<file path="src/rtl/alu_arbiter.sv">
// Round-robin arbiter sharing the execute-stage ALU between two requesters.
// Optional opcode check enabled by defining ALU_ARB_ILLEGAL_CHK_EN.
module alu_arbiter #(
   parameter int DW  = 32,
   parameter int OPW = 4
) (
   input  logic           i_clk,
   input  logic           i_reset,
   input  logic           i_req0_valid,
   input  logic [DW-1:0]  i_req0_op_a,
   input  logic [DW-1:0]  i_req0_op_b,
   input  logic [OPW-1:0] i_req0_alu_op,
   output logic           o_req0_ready,
   input  logic           i_req1_valid,
   input  logic [DW-1:0]  i_req1_op_a,
   input  logic [DW-1:0]  i_req1_op_b,
   input  logic [OPW-1:0] i_req1_alu_op,
   output logic           o_req1_ready,
   output logic [DW-1:0]  o_alu_op_a,
   output logic [DW-1:0]  o_alu_op_b,
   output logic [OPW-1:0] o_alu_op,
   input  logic [DW-1:0]  i_alu_data,
   output logic           o_rsp_valid,
   output logic           o_rsp_id,
   output logic [DW-1:0]  o_rsp_data,
   output logic           o_rsp_err,
   input  logic           i_rsp_ready
);

   typedef enum logic {
      EMPTY = 1'b0,
      FULL  = 1'b1
   } state_t;

   state_t        state;
   logic          last_grant;
   logic          win;
   logic          has_win;
   logic          can_accept;
   logic          accept;
   logic          acc_err;
   logic [DW-1:0] acc_data;
   logic          rsp_id_q;
   logic [DW-1:0] rsp_data_q;
   logic          rsp_err_q;

   // Tie goes to whichever requester was not granted last.
   always_comb begin
      win     = 1'b0;
      has_win = i_req0_valid | i_req1_valid;
      unique case (1'b1)
         (i_req0_valid & i_req1_valid):  win = ~last_grant;
         (~i_req0_valid & i_req1_valid): win = 1'b1;
         default:                        win = 1'b0;
      endcase
   end

   assign can_accept   = (state == EMPTY) | i_rsp_ready;
   assign o_req0_ready = i_reset & can_accept & i_req0_valid & ~win;
   assign o_req1_ready = i_reset & can_accept & i_req1_valid & win;
   assign accept       = o_req0_ready | o_req1_ready;

   always_comb begin
      o_alu_op_a = '0;
      o_alu_op_b = '0;
      o_alu_op   = '0;
      if (has_win) begin
         if (win) begin
            o_alu_op_a = i_req1_op_a;
            o_alu_op_b = i_req1_op_b;
            o_alu_op   = i_req1_alu_op;
         end else begin
            o_alu_op_a = i_req0_op_a;
            o_alu_op_b = i_req0_op_b;
            o_alu_op   = i_req0_alu_op;
         end
      end
   end

`ifdef ALU_ARB_ILLEGAL_CHK_EN
   function automatic logic op_legal(input logic [OPW-1:0] op);
      case (op)
         OPW'(0), OPW'(1), OPW'(2), OPW'(3),
         OPW'(4), OPW'(5), OPW'(6),
         OPW'(8), OPW'(9), OPW'(10): op_legal = 1'b1;
         default:                    op_legal = 1'b0;
      endcase
   endfunction

   assign acc_err  = ~op_legal(o_alu_op);
   assign acc_data = acc_err ? '0 : i_alu_data;
`else
   assign acc_err  = 1'b0;
   assign acc_data = i_alu_data;
`endif

   always_ff @(posedge i_clk) begin
      if (!i_reset) begin
         state      <= EMPTY;
         last_grant <= 1'b1;
         rsp_id_q   <= 1'b0;
         rsp_data_q <= '0;
         rsp_err_q  <= 1'b0;
      end else if (accept) begin
         state      <= FULL;
         last_grant <= o_req1_ready;
         rsp_id_q   <= o_req1_ready;
         rsp_data_q <= acc_data;
         rsp_err_q  <= acc_err;
      end else if (state == FULL && i_rsp_ready) begin
         state <= EMPTY;
      end
   end

   assign o_rsp_valid = (state == FULL);
   assign o_rsp_id    = rsp_id_q;
   assign o_rsp_data  = rsp_data_q;
   assign o_rsp_err   = rsp_err_q;

endmodule

</file>
<file path="config.mk">
export PLATFORM = ihp-sg13g2
export DESIGN_NAME = alu_arbiter
export DESIGN_NICKNAME = d
export VERILOG_FILES = /design/src/rtl/alu_arbiter.sv
export SDC_FILE = /design/constraint.sdc
export NUM_CORES = 1
export LEC_CHECK = 0
export ABC_AREA = 1
export BUFFER_PORTS_ARGS = -buffer_cell sg13g2_buf_4
export CAP_MARGIN = 0
export CORE_MARGIN = 20
export CORE_UTILIZATION = 35
export CTS_BUF_LIST = sg13g2_buf_4 sg13g2_buf_8
export CTS_CLUSTER_DIAMETER = 100
export DETAILED_ROUTE_END_ITERATION = 10
export PLACE_DENSITY_LB_ADDON = 0.05
export SLEW_MARGIN = 20
export SYNTH_ARGS = -nofsm -noshare
export SYNTH_HDL_FRONTEND = slang
export SYNTH_SLANG_ARGS = --single-unit
export TNS_END_PERCENT = 5
</file>
<file path="constraint.sdc">
create_clock -name i_clk -period 1.4 [get_ports i_clk]
set_input_delay 0.28 -clock i_clk [delete_from_list [all_inputs] [get_ports i_clk]]
set_output_delay 0.28 -clock i_clk [all_outputs]
set_load 0.02 [all_outputs]
</file>
<file path="ihp-sg13g2_excerpts/config.mk">
# Some lines of ihp-sg13g2/config.mk
# A value set with ?= is a default, which the design's own settings replace.
export DONT_USE_CELLS += \
sg13g2_lgcp_1 \
sg13g2_sighold \
sg13g2_slgcp_1 \
sg13g2_dfrbp_2
export CORE_MARGIN ?= 17.5
export PLACE_DENSITY ?= 0.65
export MIN_ROUTING_LAYER    ?= Metal2
export MAX_ROUTING_LAYER    ?= Metal5
</file>
<file path="ihp-sg13g2_excerpts/tech.lef">
# Some lines of ihp-sg13g2/lef/sg13g2_tech.lef
LAYER Metal1
  TYPE ROUTING ;
  DIRECTION HORIZONTAL ;
  PITCH 0.42 ;
  WIDTH 0.16 ;
END Metal1
LAYER Metal2
  TYPE ROUTING ;
  DIRECTION VERTICAL ;
  PITCH 0.48 ;
  WIDTH 0.20 ;
END Metal2
LAYER Metal3
  TYPE ROUTING ;
  DIRECTION HORIZONTAL ;
  PITCH 0.42 ;
  WIDTH 0.20 ;
END Metal3
LAYER Metal4
  TYPE ROUTING ;
  DIRECTION VERTICAL ;
  PITCH 0.48 ;
  WIDTH 0.20 ;
END Metal4
LAYER Metal5
  TYPE ROUTING ;
  DIRECTION HORIZONTAL ;
  PITCH 0.42 ;
  WIDTH 0.20 ;
END Metal5
# Some lines of ihp-sg13g2/lef/sg13g2_stdcell.lef
SITE CoreSite
  CLASS CORE ;
  SIZE 0.48 BY 3.78 ;
END CoreSite
</file>
<file path="ihp-sg13g2_excerpts/setRC.tcl">
# Some lines of ihp-sg13g2/setRC.tcl
# Resistance in kohm and capacitance in pF, per um of wire. Final timing uses extracted values instead.
set_layer_rc -layer Metal2 -resistance 2.53519E-03 -capacitance 1.69121E-04
set_layer_rc -layer Metal3 -resistance 1.54329E-03 -capacitance 1.82832E-04
set_layer_rc -layer Metal4 -resistance 6.31424E-04 -capacitance 1.66454E-04
set_layer_rc -layer Metal5 -resistance 6.84051E-04 -capacitance 8.57431E-05
set_wire_rc -signal -resistance 2.07259E-03 -capacitance 1.73072E-04
set_wire_rc -clock -resistance 2.48603E-03 -capacitance 1.44812E-04
</file>
<file path="ihp-sg13g2_excerpts/cells.lib">
/* An excerpt, not the whole library; the values are those that the flow read. Cells: for some kinds
   of gate, the type with the most instances after synthesis (run 1). It also covers part of the
   worst setup path after synthesis (run 1). Delay tables are given for some arcs of that path. Of
   an arc's conditions, only those that set its delay on the path are kept. Other cells, attributes
   and tables are omitted. */
/* ihp-sg13g2/lib/sg13g2_stdcell_typ_1p20V_25C.lib */
library (sg13g2_stdcell_typ_1p20V_25C) {
  delay_model : table_lookup;
  capacitive_load_unit (1,pf);
  leakage_power_unit : "1pW";
  time_unit : "1ns";
  voltage_unit : "1V";
  nom_temperature : 25;
  nom_voltage : 1.2;
  operating_conditions (sg13g2_stdcell_typ_1p20V_25C) {
    process : 1;
    temperature : 25;
    voltage : 1.2;
  }
  lu_table_template (TIMING_DELAY_7x7ds1) {
    variable_1 : input_net_transition;
    variable_2 : total_output_net_capacitance;
  }
  cell (sg13g2_a21oi_2) {
    area : 14.5152;
    pin (Y) {
      direction : "output";
      function : "!((A1*A2)+B1)";
      max_capacitance : 0.6;
      timing () {
        related_pin : "B1";
        timing_sense : negative_unate;
        timing_type : combinational;
        when : "(A1 * !A2)";
        cell_rise (TIMING_DELAY_7x7ds1) {
          index_1 ("0.0186, 0.0966, 0.174, 0.3294, 0.6408, 1.263, 2.5074");
          index_2 ("0.001, 0.0468, 0.078, 0.1296, 0.216, 0.36, 0.6");
          values ( \
            "0.0401992, 0.177198, 0.267732, 0.416975, 0.666553, 1.08196, 1.77466", \
            "0.0660543, 0.212434, 0.303201, 0.452871, 0.702881, 1.11871, 1.81278", \
            "0.0811689, 0.246335, 0.338157, 0.487712, 0.737717, 1.15453, 1.84717", \
            "0.101726, 0.305888, 0.406276, 0.560024, 0.810386, 1.22611, 1.91903", \
            "0.129708, 0.396979, 0.519972, 0.694218, 0.957056, 1.37613, 2.06865", \
            "0.166471, 0.522301, 0.680492, 0.899651, 1.20706, 1.66057, 2.36242", \
            "0.214104, 0.6855, 0.900527, 1.18816, 1.58371, 2.13, 2.91472" \
          );
        }
      }
    }
    pin (A1) {
      direction : "input";
      capacitance : 0.00581304;
      rise_capacitance : 0.00575811;
      fall_capacitance : 0.00586796;
    }
    pin (A2) {
      direction : "input";
      capacitance : 0.00608028;
      rise_capacitance : 0.00617136;
      fall_capacitance : 0.0059892;
    }
    pin (B1) {
      direction : "input";
      capacitance : 0.00564011;
      rise_capacitance : 0.00578165;
      fall_capacitance : 0.00549856;
    }
  }
  cell (sg13g2_buf_2) {
    area : 9.072;
    pin (X) {
      direction : "output";
      function : "A";
      max_capacitance : 0.6;
      timing () {
        related_pin : "A";
        timing_sense : positive_unate;
        timing_type : combinational;
        cell_rise (TIMING_DELAY_7x7ds1) {
          index_1 ("0.0186, 0.0966, 0.174, 0.3294, 0.6408, 1.263, 2.5074");
          index_2 ("0.001, 0.0468, 0.078, 0.1296, 0.216, 0.36, 0.6");
          values ( \
            "0.0560683, 0.126202, 0.169967, 0.241918, 0.362315, 0.562233, 0.895548", \
            "0.0935084, 0.164723, 0.20844, 0.280341, 0.400506, 0.601202, 0.934418", \
            "0.117733, 0.190429, 0.234213, 0.306203, 0.42641, 0.626761, 0.960431", \
            "0.152792, 0.229717, 0.272788, 0.344359, 0.46425, 0.664215, 0.997503", \
            "0.200937, 0.287749, 0.330368, 0.401223, 0.520785, 0.719891, 1.05289", \
            "0.26609, 0.368462, 0.411913, 0.48229, 0.601108, 0.800279, 1.13212", \
            "0.354724, 0.48041, 0.528316, 0.600564, 0.719995, 0.917843, 1.24889" \
          );
        }
      }
    }
    pin (A) {
      direction : "input";
      capacitance : 0.00261926;
      rise_capacitance : 0.002663;
      fall_capacitance : 0.00257552;
    }
  }
  cell (sg13g2_dfrbpq_1) {
    area : 48.9888;
    cell_leakage_power : 510.516;
    pin (Q) {
      direction : "output";
      function : "IQ";
      max_capacitance : 0.3;
    }
    pin (CLK) {
      direction : "input";
      capacitance : 0.00276968;
      rise_capacitance : 0.00296935;
      fall_capacitance : 0.00253673;
    }
    pin (D) {
      direction : "input";
      capacitance : 0.00141962;
      rise_capacitance : 0.00140953;
      fall_capacitance : 0.00142972;
    }
    pin (RESET_B) {
      direction : "input";
      capacitance : 0.00508666;
      rise_capacitance : 0.00509659;
      fall_capacitance : 0.00507838;
    }
    ff (IQ,IQN) {
      clear : "RESET_B'";
      clocked_on : "CLK";
      next_state : "D";
    }
  }
  cell (sg13g2_inv_1) {
    area : 5.4432;
    cell_leakage_power : 63.0032;
    pin (Y) {
      direction : "output";
      function : "!(A)";
      max_capacitance : 0.3;
    }
    pin (A) {
      direction : "input";
      capacitance : 0.00286745;
      rise_capacitance : 0.0029192;
      fall_capacitance : 0.00281571;
    }
  }
  cell (sg13g2_inv_2) {
    area : 7.2576;
    pin (Y) {
      direction : "output";
      function : "!(A)";
      max_capacitance : 0.6;
      timing () {
        related_pin : "A";
        timing_sense : negative_unate;
        timing_type : combinational;
        cell_fall (TIMING_DELAY_7x7ds1) {
          index_1 ("0.0186, 0.0966, 0.174, 0.3294, 0.6408, 1.263, 2.5074");
          index_2 ("0.001, 0.0468, 0.078, 0.1296, 0.216, 0.36, 0.6");
          values ( \
            "0.0173028, 0.0716669, 0.106156, 0.163123, 0.258475, 0.417396, 0.68226", \
            "0.0342181, 0.117249, 0.15504, 0.213225, 0.308645, 0.46743, 0.732307", \
            "0.0429622, 0.15119, 0.195612, 0.259395, 0.357625, 0.516723, 0.781222", \
            "0.0539328, 0.201876, 0.259013, 0.336465, 0.4471, 0.613105, 0.878538", \
            "0.0687964, 0.27678, 0.354385, 0.456963, 0.594909, 0.787725, 1.07158", \
            "0.0883517, 0.380479, 0.491683, 0.632519, 0.819937, 1.06572, 1.40555", \
            "0.113438, 0.515765, 0.676644, 0.88139, 1.14059, 1.48104, 1.92428" \
          );
        }
      }
    }
    pin (A) {
      direction : "input";
      capacitance : 0.00567488;
      rise_capacitance : 0.0057764;
      fall_capacitance : 0.00557335;
    }
  }
  cell (sg13g2_nand2_1) {
    area : 7.2576;
    cell_leakage_power : 81.2456;
    pin (Y) {
      direction : "output";
      function : "!(A*B)";
      max_capacitance : 0.3;
    }
    pin (A) {
      direction : "input";
      capacitance : 0.00288593;
      rise_capacitance : 0.00292764;
      fall_capacitance : 0.00284422;
    }
    pin (B) {
      direction : "input";
      capacitance : 0.00297812;
      rise_capacitance : 0.00309603;
      fall_capacitance : 0.0028602;
    }
  }
  cell (sg13g2_o21ai_1) {
    area : 9.072;
    cell_leakage_power : 126.64;
    pin (Y) {
      direction : "output";
      function : "!((A1+A2)*B1)";
      max_capacitance : 0.3;
    }
    pin (A1) {
      direction : "input";
      capacitance : 0.00337155;
      rise_capacitance : 0.00346418;
      fall_capacitance : 0.00327892;
    }
    pin (A2) {
      direction : "input";
      capacitance : 0.0033406;
      rise_capacitance : 0.00352754;
      fall_capacitance : 0.00315366;
    }
    pin (B1) {
      direction : "input";
      capacitance : 0.00320963;
      rise_capacitance : 0.00329962;
      fall_capacitance : 0.00311964;
    }
  }
}
</file>
The excerpt's cells in the synthesized netlist (run 1) --
Instances and area:
- nand2_1 | number 171, area of all instances 1241.0 um^2
- inv_1 | number 105, area of all instances 571.5 um^2
- o21ai_1 | number 69, area of all instances 626.0 um^2
- dfrbpq_1 | number 35, area of all instances 1714.6 um^2
- buf_2 | number 4, area of all instances 36.3 um^2
- a21oi_2 | number 1, area of all instances 14.5 um^2
- inv_2 | number 1, area of all instances 7.3 um^2
- other types (8) | number 66, area of all instances 547.9 um^2
- all cells | number 452, area of all instances 4759.2 um^2

Worst setup path after synthesis (run 1), arc by arc --
Ideal clock, no wire load.
Start of the path: path kind input -> output, arrival at the input port 0.2800 ns
Arc by arc:
- buf_2 | pins A->X, edges rise->rise, input slew 0.0000 ns, load 0.0219 pF, cell delay 0.0791 ns
- inv_2 | pins A->Y, edges rise->fall, input slew 0.0552 ns, load 0.0111 pF, cell delay 0.0402 ns
- a21oi_2 | pins B1->Y, edges fall->rise, input slew 0.0292 ns, load 0.0242 pF, cell delay 0.1139 ns
- buf_1 | pins A->X, edges rise->rise, input slew 0.1286 ns, load 0.0285 pF, cell delay 0.1725 ns
- nor2b_1 | pins B_N->Y, edges rise->rise, input slew 0.1249 ns, load 0.0200 pF, cell delay 0.2250 ns
At the end point: arrival time 0.9106 ns, required time 1.1200 ns, path slack 0.2094 ns

==> results of run 1 <==
-- through the flow --
stage	power (W)	setup TNS (ns)
after floorplan	0.00187	0
after global placement	0.00253	0
after detailed placement	0.00255	-0.555
after CTS	0.00306	0
after global routing	0.00321	-0.352
final	0.00308	0
-- report_power, final --
group / switching (W) / internal (W) / total (W)
sequential: 0.0000295 / 0.00145 / 0.00147
clock: 0.000254 / 0.000246 / 0.000501
combinational: 0.000499 / 0.000601 / 0.00110
-- repair_timing --
action,in CTS,in global routing
gates resized for setup,11,22
setup buffers,0,4
pin swaps,1,2
cloned,0,0
setup endpoints to repair,49,56
-- cell type report --
type	count	area, µm²
clock inverters	5	27.2
multi-input cells	279	2240
flip-flops and latches	35	1720
inverters	106	579
tie cells	36	261
fillers	688	3600
repair buffers	326	4620
clock buffers	9	131
-- synth_stat cells, types with 3 or more instances --
library cell,number
sg13g2_o21ai_1,69
sg13g2_nand3_1,32
sg13g2_buf_2,4
sg13g2_nand2_1,171
sg13g2_dfrbpq_1,35
sg13g2_a21oi_1,3
sg13g2_inv_1,105
sg13g2_buf_1,26
-- critical path, stage by stage, from the launching register on --
cell and delay, ns:
sg13g2_dfrbpq_2 0.20, sg13g2_o21ai_1 0.11, sg13g2_buf_2 0.11, sg13g2_buf_8 0.09
sg13g2_buf_8 0.08, sg13g2_o21ai_1 0.12, sg13g2_buf_4 0.14
-- logic make-up after synthesis --
kind of cell    count (synthesis)
buf+inv                       136
compound gates                 73
flops                          35
other cells                     2
simple gates                  206
-- layer usage --
metal   vias up  track usage [%]  wire (µm)
Metal1     2015                -          -
Metal2     1745             30.6      11700
Metal3       87             18.1       8970
Metal4        0            0.246        573
Metal5        -                0          0
-- registers in the layout (all words and copies together), names as in the netlist --
name	count
last_grant	1
o_rsp_valid	1
o_rsp_data	32
o_rsp_id	1
-- path summary, 6_finish.rpt --
path / from / endpoint / slack, ns
worst max-delay path: last_grant / o_alu_op_b[25] / 0.05
worst max register to register: o_rsp_valid / o_rsp_data[2] / 0.39
worst min register to register: last_grant / last_grant / 0.31
worst min-delay path: i_alu_data[17] / o_rsp_data[17] / 0.22
==> impl_metrics.prom, run 1 <==
# TYPE chip_impl_metric gauge
chip_impl_metric{name="gr_util_all_layers",unit="%"} 11.9
chip_impl_info{name="layout.cells.most_common_list",value="286 x sg13g2_buf_4, 169 x sg13g2_nand2_1, 110 x sg13g2_inv_1"} 1
chip_impl_info{name="synthTopCellsByArea",value="sg13g2_dfrbpq_1 36%, sg13g2_nand2_1 26%, sg13g2_o21ai_1 13%"} 1
chip_impl_metric{name="via_per_inst",unit=""} 4.83
chip_impl_metric{name="timing.hold.ws",unit="ns"} 0.225
chip_impl_metric{name="max_freq",unit="GHz"} 0.740
chip_impl_metric{name="first_iter_violations",unit=""} 184
chip_impl_metric{name="drive_gt1_share",unit="%"} 39.6
chip_impl_metric{name="synth-compound-area-share",unit="%"} 14.0
chip_impl_metric{name="cts_sinks",unit=""} 35
chip_impl_metric{name="path_max_fanout",unit=""} 8
chip_impl_metric{name="tightest_slew",unit="ns"} 0.203
chip_impl_metric{name="floorplan.die.width",unit="µm"} 157
chip_impl_metric{name="postSynthRegisterBits",unit=""} 35
chip_impl_metric{name="drc",unit=""} 0
chip_impl_metric{name="post_synth_inst_count",unit=""} 452
chip_impl_metric{name="setup_viol_count_final",unit=""} 0
chip_impl_metric{name="dpl.hpwl",unit="mm"} 19.1
chip_impl_metric{name="pin_count",unit=""} 278
chip_impl_metric{name="cts-buffers-inserted",unit=""} 9
chip_impl_metric{name="final_cells",unit=""} 796
chip_impl_metric{name="diodes",unit=""} 0
chip_impl_metric{name="coreArea",unit="mm²"} 0.0132
chip_impl_metric{name="num_tap_cells",unit=""} 0
chip_impl_metric{name="gp_congestion",unit=""} 0.726
chip_impl_metric{name="effective_utilization_at_floorplan",unit="%"} 36.1
chip_impl_metric{name="finalCoreUtilization",unit="%"} 72.7
chip_impl_info{name="outcome",value="finished, final reports clean"} 1
chip_impl_metric{name="pwr_density_cell",unit="mW/mm²"} 321
chip_impl_metric{name="yosys_top_cell_area_share",unit="%"} 36.0
chip_impl_info{name="root_buffer",value="sg13g2_buf_4"} 1
chip_impl_info{name="endpoint_kind",value="output port"} 1
chip_impl_metric{name="yosysUniqueCellTypes",unit=""} 15
chip_impl_info{name="synthDominantAreaCellType",value="sg13g2_dfrbpq_1"} 1
chip_impl_info{name="crit_type",value="register to output port"} 1
chip_impl_metric{name="clk_pin_slew",unit="ns"} 0.04
chip_impl_metric{name="dr_total_vias",unit=""} 3847
chip_impl_metric{name="grt_antenna_before_repair",unit=""} 0
chip_impl_metric{name="hold_buffers",unit=""} 0
chip_impl_metric{name="slew_violations",unit=""} 0
chip_impl_metric{name="xor_xnor_share_of_the_synthesized_area",unit="%"} 0
chip_impl_metric{name="power.leakage",unit="nW"} 312
chip_impl_metric{name="io_buffer_count",unit=""} 276
chip_impl_info{name="cts_tree",value="built"} 1
chip_impl_metric{name="synth.mux.area_fraction",unit="%"} 0
chip_impl_metric{name="dr_wl_cell",unit="µm"} 26.7
chip_impl_metric{name="htree_levels",unit=""} 3
chip_impl_metric{name="design.final.nets",unit=""} 966
chip_impl_metric{name="worst_slack",unit="ns"} 0.0490
chip_impl_metric{name="first_pass_iters",unit=""} 4
chip_impl_metric{name="synth_simple_gate_area_share",unit="%"} 32.7
chip_impl_metric{name="routed_wirelength",unit="mm"} 21.3
chip_impl_metric{name="grt_start_max_net_pins",unit=""} 9
chip_impl_metric{name="area_growth",unit="%"} 101
chip_impl_info{name="layout.cells.most_common",value="sg13g2_buf_4"} 1
chip_impl_metric{name="die-area",unit="mm²"} 0.0245
chip_impl_metric{name="timing.final.crit_period",unit="ns"} 1.35
chip_impl_metric{name="holdPathStages",unit=""} 3
chip_impl_info{name="setup_repair_after_global_routing_missed_its_margin",value="true"} 1
chip_impl_info{name="dominant_combinational_cell_family_by_area_after_synthesis",value="simple AND/OR/NAND/NOR gates"} 1
chip_impl_metric{name="fanout_violations",unit=""} 0
chip_impl_metric{name="synth-seq-area-share",unit="%"} 36.0
chip_impl_metric{name="slew_headroom",unit="%"} 91.9
chip_impl_metric{name="grt_pass1_wl",unit="mm"} 30.7
chip_impl_metric{name="detailed_place.area",unit="mm²"} 0.00922
chip_impl_metric{name="fp-row-count",unit=""} 30
chip_impl_metric{name="via_count_of_the_first_global_routing_pass",unit=""} 3995
chip_impl_metric{name="place_ws",unit="ns"} -0.0785
chip_impl_info{name="worst_setup_path_start_kind",value="register"} 1
chip_impl_metric{name="hold_viol",unit=""} 0
chip_impl_metric{name="critical_path_data_required_time",unit="ns"} 1.12
chip_impl_metric{name="cp.arrival",unit="ns"} 1.07
chip_impl_info{name="ys.flop_type",value="sg13g2_dfrbpq_1"} 1
chip_impl_metric{name="drt.antenna.violating_nets",unit=""} 0
chip_impl_metric{name="r2r.worst_path.cells",unit=""} 5
chip_impl_metric{name="ctsLongestPathBuffers",unit=""} 2
chip_impl_metric{name="finalCritPeriodShare",unit="%"} 96.5
chip_impl_metric{name="worst_skew_pair_later_pin_latency",unit="ns"} 0.22
chip_impl_info{name="worstHoldPathType",value="input pin to register"} 1
chip_impl_metric{name="synthesis.area",unit="mm²"} 0.00476
chip_impl_metric{name="finalClockSkew",unit="ns"} 0.00368
chip_impl_metric{name="place.detailed.instances",unit=""} 779
chip_impl_metric{name="total_congestion_overflow_after_global_routing",unit=""} 0
chip_impl_metric{name="synth.yosys.warnings",unit=""} 1
chip_impl_metric{name="ir_drop",unit="mV"} 6.66
chip_impl_metric{name="cap_viol_max_count",unit=""} 0
chip_impl_metric{name="die_h",unit="µm"} 157
chip_impl_metric{name="layout.cell_area.non_filler",unit="mm²"} 0.00957
chip_impl_metric{name="syn_avg_cell_area",unit="µm²"} 10.5
No activity file was read; power rests on OpenSTA's default activity.
==> run 2: changes to the inputs <==
--- a/config.mk
+++ b/config.mk
@@ -6,13 +6,14 @@
 export NUM_CORES = 1
 export LEC_CHECK = 0
 export ABC_AREA = 1
-export BUFFER_PORTS_ARGS = -buffer_cell sg13g2_buf_4
 export CAP_MARGIN = 0
+export CORE_ASPECT_RATIO = 1.2
 export CORE_MARGIN = 20
 export CORE_UTILIZATION = 35
 export CTS_BUF_LIST = sg13g2_buf_4 sg13g2_buf_8
 export CTS_CLUSTER_DIAMETER = 100
 export DETAILED_ROUTE_END_ITERATION = 10
+export DONT_BUFFER_PORTS = 1
 export PLACE_DENSITY_LB_ADDON = 0.05
 export SLEW_MARGIN = 20
 export SYNTH_ARGS = -nofsm -noshare
==> run 2 against run 1 <==
Count of clock-buffer cells in the layout unchanged. Final area down 38%. Critical path depth down 1. Largest cell class is now multi-input combinational cells. Wire length down 26%. Critical path type unchanged. Sequential share of layout area up 11 points.
==> impl_metrics.prom, run 2 (same netlist as run 1, synthesis figures left out) <==
# TYPE chip_impl_metric gauge
chip_impl_metric{name="power.leakage",unit="nW"} 475
chip_impl_metric{name="fanout_violations",unit=""} 0
chip_impl_info{name="setup_repair_after_global_routing_missed_its_margin",value="true"} 1
chip_impl_metric{name="pin_count",unit=""} 278
chip_impl_metric{name="grt_start_max_net_pins",unit=""} 35
chip_impl_metric{name="detailed_place.area",unit="mm²"} 0.00565
chip_impl_metric{name="hold_viol",unit=""} 0
chip_impl_metric{name="critical_path_data_required_time",unit="ns"} 1.12
chip_impl_metric{name="path_max_fanout",unit=""} 8
chip_impl_metric{name="effective_utilization_at_floorplan",unit="%"} 36.0
chip_impl_metric{name="htree_levels",unit=""} 3
chip_impl_metric{name="ir_drop",unit="mV"} 11.8
chip_impl_metric{name="ctsLongestPathBuffers",unit=""} 2
chip_impl_metric{name="grt_antenna_before_repair",unit=""} 0
chip_impl_metric{name="pwr_density_cell",unit="mW/mm²"} 434
chip_impl_metric{name="grt_pass1_wl",unit="mm"} 22.0
chip_impl_metric{name="finalClockSkew",unit="ns"} 0.00291
chip_impl_metric{name="num_tap_cells",unit=""} 0
chip_impl_metric{name="fp-row-count",unit=""} 33
chip_impl_metric{name="worst_skew_pair_later_pin_latency",unit="ns"} 0.22
chip_impl_metric{name="drc",unit=""} 0
chip_impl_info{name="endpoint_kind",value="output port"} 1
chip_impl_metric{name="design.final.nets",unit=""} 722
chip_impl_metric{name="cap_viol_max_count",unit=""} 0
chip_impl_metric{name="via_count_of_the_first_global_routing_pass",unit=""} 2803
chip_impl_metric{name="gp_congestion",unit=""} 0.702
chip_impl_metric{name="timing.final.crit_period",unit="ns"} 1.31
chip_impl_info{name="timing.critical_path.cells",value="o21ai_1 -> buf_2 -> buf_8 -> buf_1 -> o21ai_1"} 1
chip_impl_metric{name="critical-path-max-stage-delay",unit="ns"} 0.25
chip_impl_metric{name="power_frac_seq",unit="%"} 59.7
chip_impl_metric{name="dr_total_vias",unit=""} 2733
chip_impl_metric{name="cts_sinks",unit=""} 35
chip_impl_info{name="worst_setup_path_start_kind",value="register"} 1
chip_impl_metric{name="gr_util_all_layers",unit="%"} 8.47
chip_impl_metric{name="routed_wirelength",unit="mm"} 15.7
chip_impl_metric{name="final.fill_count",unit=""} 877
chip_impl_metric{name="crit_buf_inv",unit=""} 3
chip_impl_metric{name="slew_headroom",unit="%"} 88.2
chip_impl_info{name="critical-path-slowest-cell",value="sg13g2_o21ai_1"} 1
chip_impl_metric{name="dr_wl_cell",unit="µm"} 28.4
chip_impl_metric{name="slew_violations",unit=""} 0
chip_impl_metric{name="worst_slack",unit="ns"} 0.0877
chip_impl_info{name="cts_tree",value="built"} 1
chip_impl_metric{name="first_pass_iters",unit=""} 4
chip_impl_info{name="layout.cells.most_common_list",value="171 x sg13g2_nand2_1, 109 x sg13g2_inv_1, 69 x sg13g2_o21ai_1"} 1
chip_impl_metric{name="clk_pin_slew",unit="ns"} 0.04
chip_impl_info{name="crit_type",value="register to output port"} 1
chip_impl_metric{name="via_per_inst",unit=""} 4.95
chip_impl_info{name="outcome",value="finished, final reports clean"} 1
chip_impl_metric{name="finalCritPeriodShare",unit="%"} 93.7
chip_impl_metric{name="die-area",unit="mm²"} 0.0246
chip_impl_info{name="cp_common_cell",value="sg13g2_o21ai_1"} 1
chip_impl_metric{name="max_freq",unit="GHz"} 0.762
chip_impl_metric{name="floorplan.die.width",unit="µm"} 146
chip_impl_metric{name="r2r_slack",unit="ns"} 0.30
chip_impl_metric{name="cp.arrival",unit="ns"} 1.03
chip_impl_metric{name="power_frac_clock",unit="%"} 19.4
chip_impl_metric{name="io_buffer_count",unit=""} 0
chip_impl_metric{name="area_growth",unit="%"} 24.1
chip_impl_metric{name="p_total",unit="W"} 0.00256
chip_impl_metric{name="diodes",unit=""} 0
chip_impl_metric{name="power.switching_fraction",unit="%"} 26.1
chip_impl_info{name="cpLargestDelayFamily",value="compound AO/OA/AOI/OAI gates"} 1
chip_impl_metric{name="layout.cell_area.non_filler",unit="mm²"} 0.00590
chip_impl_metric{name="cts-buffers-inserted",unit=""} 9
chip_impl_info{name="worstHoldPathType",value="input pin to register"} 1
chip_impl_metric{name="power.switching",unit="W"} 0.000668
chip_impl_metric{name="hold_buffers",unit=""} 0
chip_impl_info{name="layout.cells.most_common",value="sg13g2_nand2_1"} 1
chip_impl_metric{name="setup_viol_count_final",unit=""} 0
chip_impl_metric{name="die_h",unit="µm"} 168
chip_impl_metric{name="dpl.hpwl",unit="mm"} 13.7
chip_impl_metric{name="place.detailed.instances",unit=""} 532
chip_impl_info{name="root_buffer",value="sg13g2_buf_4"} 1
chip_impl_metric{name="final_cells",unit=""} 552
chip_impl_metric{name="drt.antenna.violating_nets",unit=""} 0
chip_impl_metric{name="internal_dissipation",unit="W"} 0.00190
chip_impl_metric{name="coreArea",unit="mm²"} 0.0132
chip_impl_metric{name="power.combinational.fraction",unit="%"} 20.9
chip_impl_metric{name="tightest_slew",unit="ns"} 0.295
chip_impl_metric{name="place_ws",unit="ns"} 0.0954
chip_impl_metric{name="largest_reg_flops",unit=""} 32
chip_impl_metric{name="drive_gt1_share",unit="%"} 12.1
chip_impl_metric{name="total_congestion_overflow_after_global_routing",unit=""} 0
chip_impl_metric{name="first_iter_violations",unit=""} 114
[run 2: cell count changes in the layout (fill, tap and decap cells not counted)]
cell and change:
sg13g2_buf_4 -236, sg13g2_buf_8 -11, sg13g2_buf_1 +3, sg13g2_nand2_1 +2, sg13g2_nand2_2 -2, sg13g2_inv_1 -1
sg13g2_inv_2 +1
[run 2: worst reg2reg max path: stages, from the launching register on]
cell and delay [ns]:
sg13g2_dfrbpq_1 0.26, sg13g2_a21oi_2 0.21, sg13g2_buf_1 0.18, sg13g2_buf_1 0.19
sg13g2_nand3_1 0.10, sg13g2_nand2_1 0.05
[run 2: path summary, 6_finish.rpt]
kind              depth (start not counted)         from              to
setup / recovery                          5   last_grant   o_alu_op_b[7]
hold / removal                            2      i_reset     o_rsp_valid
hold reg to reg                           3   last_grant      last_grant
setup reg to reg                          5  o_rsp_valid  o_rsp_data[22]
[run 2: final cells by class]
class	instances	area (µm²)	share of cell area, %
multi-input combinational	279	2230	37.8
sequential	35	1720	29.1
timing repair buffer	82	956	16.2
inverter	106	581	9.83
tie	36	261	4.43
clock buffer	9	131	2.21
clock inverter	5	27.2	0.461
[run 2: per-layer routing]
layer	global-route usage (%)	vias to the layer above	wire length, µm	part of all wire (%)
Metal3	14.2	38	7490	48
Metal1	-	1529	-	-
Metal5	0	-	0	0
Metal2	20.4	1166	8080	52
Metal4	0	0	120	0.76
[run 2: what timing repair did]
item	CTS	global route
gates resized for setup	1	13
pin swaps	1	1
endpoints found under the setup margin	39	59
setup buffers	1	5
[run 2: metrics by stage]
step | util [%] | TNS [ns] | hold slack, ns
floorplan | - | 0 | 0.279
global placement | 42.7 | 0 | 0.310
detailed placement | 42.7 | 0 | 0.315
CTS | 43.9 | 0 | 0.146
global route | 44.6 | -0.0226 | 0.132
finish | 44.6 | 0 | 0.156
[run 2: power by group through the flow]
stage	Clock (W)	Combinational (W)	Sequential, W
after floorplan	0	0.000341	0.00153
after global placement	0	0.000522	0.00155
after detailed placement	0	0.000523	0.00155
after CTS	0.000515	0.000526	0.00153
after global routing	0.000557	0.000592	0.00154
final	0.000497	0.000537	0.00153
==> run 3: changes to the inputs <==
--- a/config.mk
+++ b/config.mk
@@ -5,7 +5,6 @@
 export SDC_FILE = /design/constraint.sdc
 export NUM_CORES = 1
 export LEC_CHECK = 0
-export ABC_AREA = 1
 export CAP_MARGIN = 0
 export CORE_ASPECT_RATIO = 1.2
 export CORE_MARGIN = 20
==> run 3 against run 2 <==
Power is 2.5% higher. Core utilization is 0.083 points higher. Global-route usage down 0.20 points. Combinational power is 19% higher. Register-to-register slack improved by 0.05 ns. Clock skew shrank 0.00064 ns. Final cell count down 9.8%. Final area up 8.4%. Critical endpoint is now o_alu_op_a[4]. Largest cell class unchanged. Largest power group unchanged.
==> impl_metrics.prom, run 3 <==
# TYPE chip_impl_metric gauge
chip_impl_metric{name="post-cts-setup-buffers",unit=""} 0
chip_impl_info{name="ys.flop_type",value="sg13g2_dfrbpq_1"} 1
chip_impl_info{name="dominant_combinational_cell_family_by_area_after_synthesis",value="simple AND/OR/NAND/NOR gates"} 1
chip_impl_info{name="root_buffer",value="sg13g2_buf_4"} 1
chip_impl_metric{name="io_buffer_count",unit=""} 0
chip_impl_metric{name="effective_utilization_at_floorplan",unit="%"} 36.5
chip_impl_metric{name="grt_antenna_before_repair",unit=""} 0
chip_impl_metric{name="yosysUniqueCellTypes",unit=""} 19
chip_impl_metric{name="drc",unit=""} 0
chip_impl_metric{name="finalClockSkew",unit="ns"} 0.00227
chip_impl_metric{name="first_pass_iters",unit=""} 4
chip_impl_metric{name="crit_buf_inv",unit=""} 3
chip_impl_metric{name="timing.final.crit_period",unit="ns"} 1.31
chip_impl_metric{name="tightest_slew",unit="ns"} 0.285
chip_impl_metric{name="slew_headroom",unit="%"} 88.6
chip_impl_metric{name="dr_total_vias",unit=""} 2874
chip_impl_metric{name="clk_pin_slew",unit="ns"} 0.04
chip_impl_info{name="timing.critical_path.cells",value="nand2_2 -> and2_1 -> buf_4 -> buf_2 -> o21ai_1 -> buf_4"} 1
chip_impl_metric{name="synth.yosys.warnings",unit=""} 1
chip_impl_metric{name="hold_viol",unit=""} 0
chip_impl_metric{name="slew_violations",unit=""} 0
chip_impl_metric{name="dr_wl_cell",unit="µm"} 33.3
chip_impl_metric{name="synthesis.area",unit="mm²"} 0.00523
chip_impl_metric{name="sequential_cell_area",unit="mm²"} 0.00172
chip_impl_metric{name="syn_avg_cell_area",unit="µm²"} 13.1
chip_impl_metric{name="setup_viol_count_final",unit=""} 0
chip_impl_metric{name="worst_skew_pair_later_pin_latency",unit="ns"} 0.22
chip_impl_metric{name="cp.arrival",unit="ns"} 1.03
chip_impl_metric{name="htree_levels",unit=""} 3
chip_impl_info{name="cts_tree",value="built"} 1
chip_impl_info{name="cp-startpoint",value="last_grant"} 1
chip_impl_metric{name="diodes",unit=""} 0
chip_impl_info{name="crit_type",value="register to output port"} 1
chip_impl_metric{name="grt_pass1_wl",unit="mm"} 23.7
chip_impl_metric{name="cts-buffers-inserted",unit=""} 9
chip_impl_metric{name="yosys_top_cell_area_share",unit="%"} 32.8
chip_impl_metric{name="routed_wirelength",unit="mm"} 16.6
chip_impl_metric{name="die_h",unit="µm"} 174
chip_impl_info{name="critical-path-slowest-cell",value="sg13g2_dfrbpq_2"} 1
chip_impl_metric{name="critical_path_data_required_time",unit="ns"} 1.12
chip_impl_metric{name="via_per_inst",unit=""} 5.77
chip_impl_metric{name="fanout_violations",unit=""} 0
chip_impl_metric{name="multi_input_gate_area_in_the_final_layout",unit="mm²"} 0.00302
chip_impl_metric{name="worst_slack",unit="ns"} 0.0874
chip_impl_info{name="synth_common_cells",value="70 x sg13g2_nand2_1, 70 x sg13g2_o21ai_1, 69 x sg13g2_nand3_1"} 1
chip_impl_info{name="worst_setup_path_start_kind",value="register"} 1
chip_impl_metric{name="area_growth",unit="%"} 22.4
chip_impl_metric{name="max_freq",unit="GHz"} 0.762
chip_impl_metric{name="synth-seq-area-share",unit="%"} 32.8
chip_impl_metric{name="fp-row-count",unit=""} 34
chip_impl_metric{name="timing.hold.ws",unit="ns"} 0.127
chip_impl_metric{name="ctsLongestPathBuffers",unit=""} 2
chip_impl_metric{name="synth.mux.area_fraction",unit="%"} 11.1
chip_impl_metric{name="detailed_place.area",unit="mm²"} 0.00616
chip_impl_metric{name="cts_sinks",unit=""} 35
chip_impl_info{name="endpoint_kind",value="output port"} 1
chip_impl_metric{name="hold_buffers",unit=""} 0
chip_impl_metric{name="synth-compound-area-share",unit="%"} 12.8
chip_impl_metric{name="gp_congestion",unit=""} 0.661
chip_impl_metric{name="design.final.nets",unit=""} 668
chip_impl_metric{name="ir_drop",unit="mV"} 6.22
chip_impl_metric{name="pin_count",unit=""} 278
chip_impl_metric{name="finalCoreUtilization",unit="%"} 44.7
chip_impl_metric{name="drive_gt1_share",unit="%"} 19.1
chip_impl_metric{name="pwr_density_cell",unit="mW/mm²"} 411
chip_impl_metric{name="cap_viol_max_count",unit=""} 0
chip_impl_metric{name="num_tap_cells",unit=""} 0
chip_impl_metric{name="final.fill_count",unit=""} 922
chip_impl_metric{name="finalCritPeriodShare",unit="%"} 93.8
chip_impl_info{name="layout.cells.most_common_list",value="70 x sg13g2_o21ai_1, 70 x sg13g2_buf_4, 69 x sg13g2_nand2_1, 69 x sg13g2_nand3_1, 65 x sg13g2_and2_1"} 1
chip_impl_metric{name="die-area",unit="mm²"} 0.0263
chip_impl_info{name="synthTopCellsByArea",value="sg13g2_dfrbpq_1 33%, sg13g2_o21ai_1 12%, sg13g2_nand3_1 12%"} 1
chip_impl_metric{name="gr_util_all_layers",unit="%"} 8.27
chip_impl_metric{name="layout.cell_area.non_filler",unit="mm²"} 0.00640
chip_impl_info{name="worstReg2RegStart",value="o_rsp_valid"} 1
chip_impl_metric{name="postSynthRegisterBits",unit=""} 35
chip_impl_info{name="cpLargestDelayFamily",value="buffers and inverters"} 1
chip_impl_info{name="synthDominantAreaCellType",value="sg13g2_dfrbpq_1"} 1
chip_impl_info{name="worstHoldPathType",value="input pin to register"} 1
chip_impl_metric{name="place_ws",unit="ns"} 0.109
chip_impl_metric{name="drt.antenna.violating_nets",unit=""} 0
chip_impl_info{name="setup_repair_after_global_routing_missed_its_margin",value="true"} 1
chip_impl_metric{name="dpl.hpwl",unit="mm"} 13.8
chip_impl_info{name="min-delay-start",value="i_reset"} 1
chip_impl_info{name="cp_common_cell",value="sg13g2_buf_4"} 1
chip_impl_metric{name="first_iter_violations",unit=""} 128
chip_impl_metric{name="power.leakage",unit="nW"} 524
chip_impl_metric{name="critical-path-max-stage-delay",unit="ns"} 0.20
chip_impl_metric{name="synth_simple_gate_area_share",unit="%"} 33.9
chip_impl_metric{name="via_count_of_the_first_global_routing_pass",unit=""} 2947
chip_impl_metric{name="floorplan.die.width",unit="µm"} 152
chip_impl_metric{name="total_congestion_overflow_after_global_routing",unit=""} 0
chip_impl_metric{name="grt_start_max_net_pins",unit=""} 73
chip_impl_metric{name="post_synth_inst_count",unit=""} 398
chip_impl_metric{name="xor_xnor_share_of_the_synthesized_area",unit="%"} 0
chip_impl_info{name="outcome",value="finished, final reports clean"} 1
chip_impl_metric{name="coreArea",unit="mm²"} 0.0143
chip_impl_metric{name="path_max_fanout",unit=""} 8
chip_impl_metric{name="largest_reg_flops",unit=""} 32
## run 3: changes by cell type in the layout (fill, tap and decap cells not counted), moves of 2 or more
cell,change
sg13g2_nand2_1,-102
sg13g2_inv_1,-101
sg13g2_and2_1,+65
sg13g2_buf_1,-17
sg13g2_buf_4,+20
sg13g2_nand3_1,+37
sg13g2_buf_2,+11
sg13g2_mux2_1,+32
sg13g2_inv_2,-2
## run 3: kinds of logic (layout without fill, tap and decap cells)
group | count (synthesis) | count (layout)
other cells | 2 | 36
simple gates | 209 | 209
compound gates | 73 | 73
mux | 32 | 32
buf+inv | 47 | 113
flops | 35 | 35
## run 3: layout make-up
| class | instances | area share, % |
|---|---|---|
| Clock buffer | 9 | 2.04 |
| Multi-Input combinational cell | 314 | 47.2 |
| Timing Repair Buffer | 96 | 19.1 |
| Clock inverter | 5 | 0.425 |
| Sequential cell | 35 | 26.8 |
| Tie cell | 36 | 4.08 |
| Inverter | 3 | 0.255 |
## run 3: where the power goes
group          internal, W  switching (W)
logic             0.000314       0.000325
clock network     0.000246       0.000235
registers          0.00144      0.0000729
## run 3: path summary, 6_finish.rpt
check	to	slack, ns	depth (start not counted)
worst min-delay path	last_grant	0.13	1
worst min register to register	last_grant	0.33	2
worst max register to register	o_rsp_data[1]	0.35	3
worst max-delay path	o_alu_op_a[4]	0.09	6
## run 3: metal layers
metal	vias up	GRT usage (%)	wire length [µm]
Metal1	1521	-	-
Metal2	1304	21.0	8590
Metal3	49	13.1	7650
Metal4	0	0	321
Metal5	-	0	0
## run 3: stage by stage
step                      power [W]  setup TNS [ns]  cells
after floorplan             0.00196               0    432
after global placement      0.00215               0    484
after detailed placement    0.00215               0    484
after CTS                   0.00263               0    498
after global routing        0.00274         -0.0298    498
final                       0.00263               0    498
## run 3: timing repair
item | in CTS | in global routing
pin swaps | 0 | 6
resized for setup | 2 | 20
endpoints found under the setup margin | 15 | 66
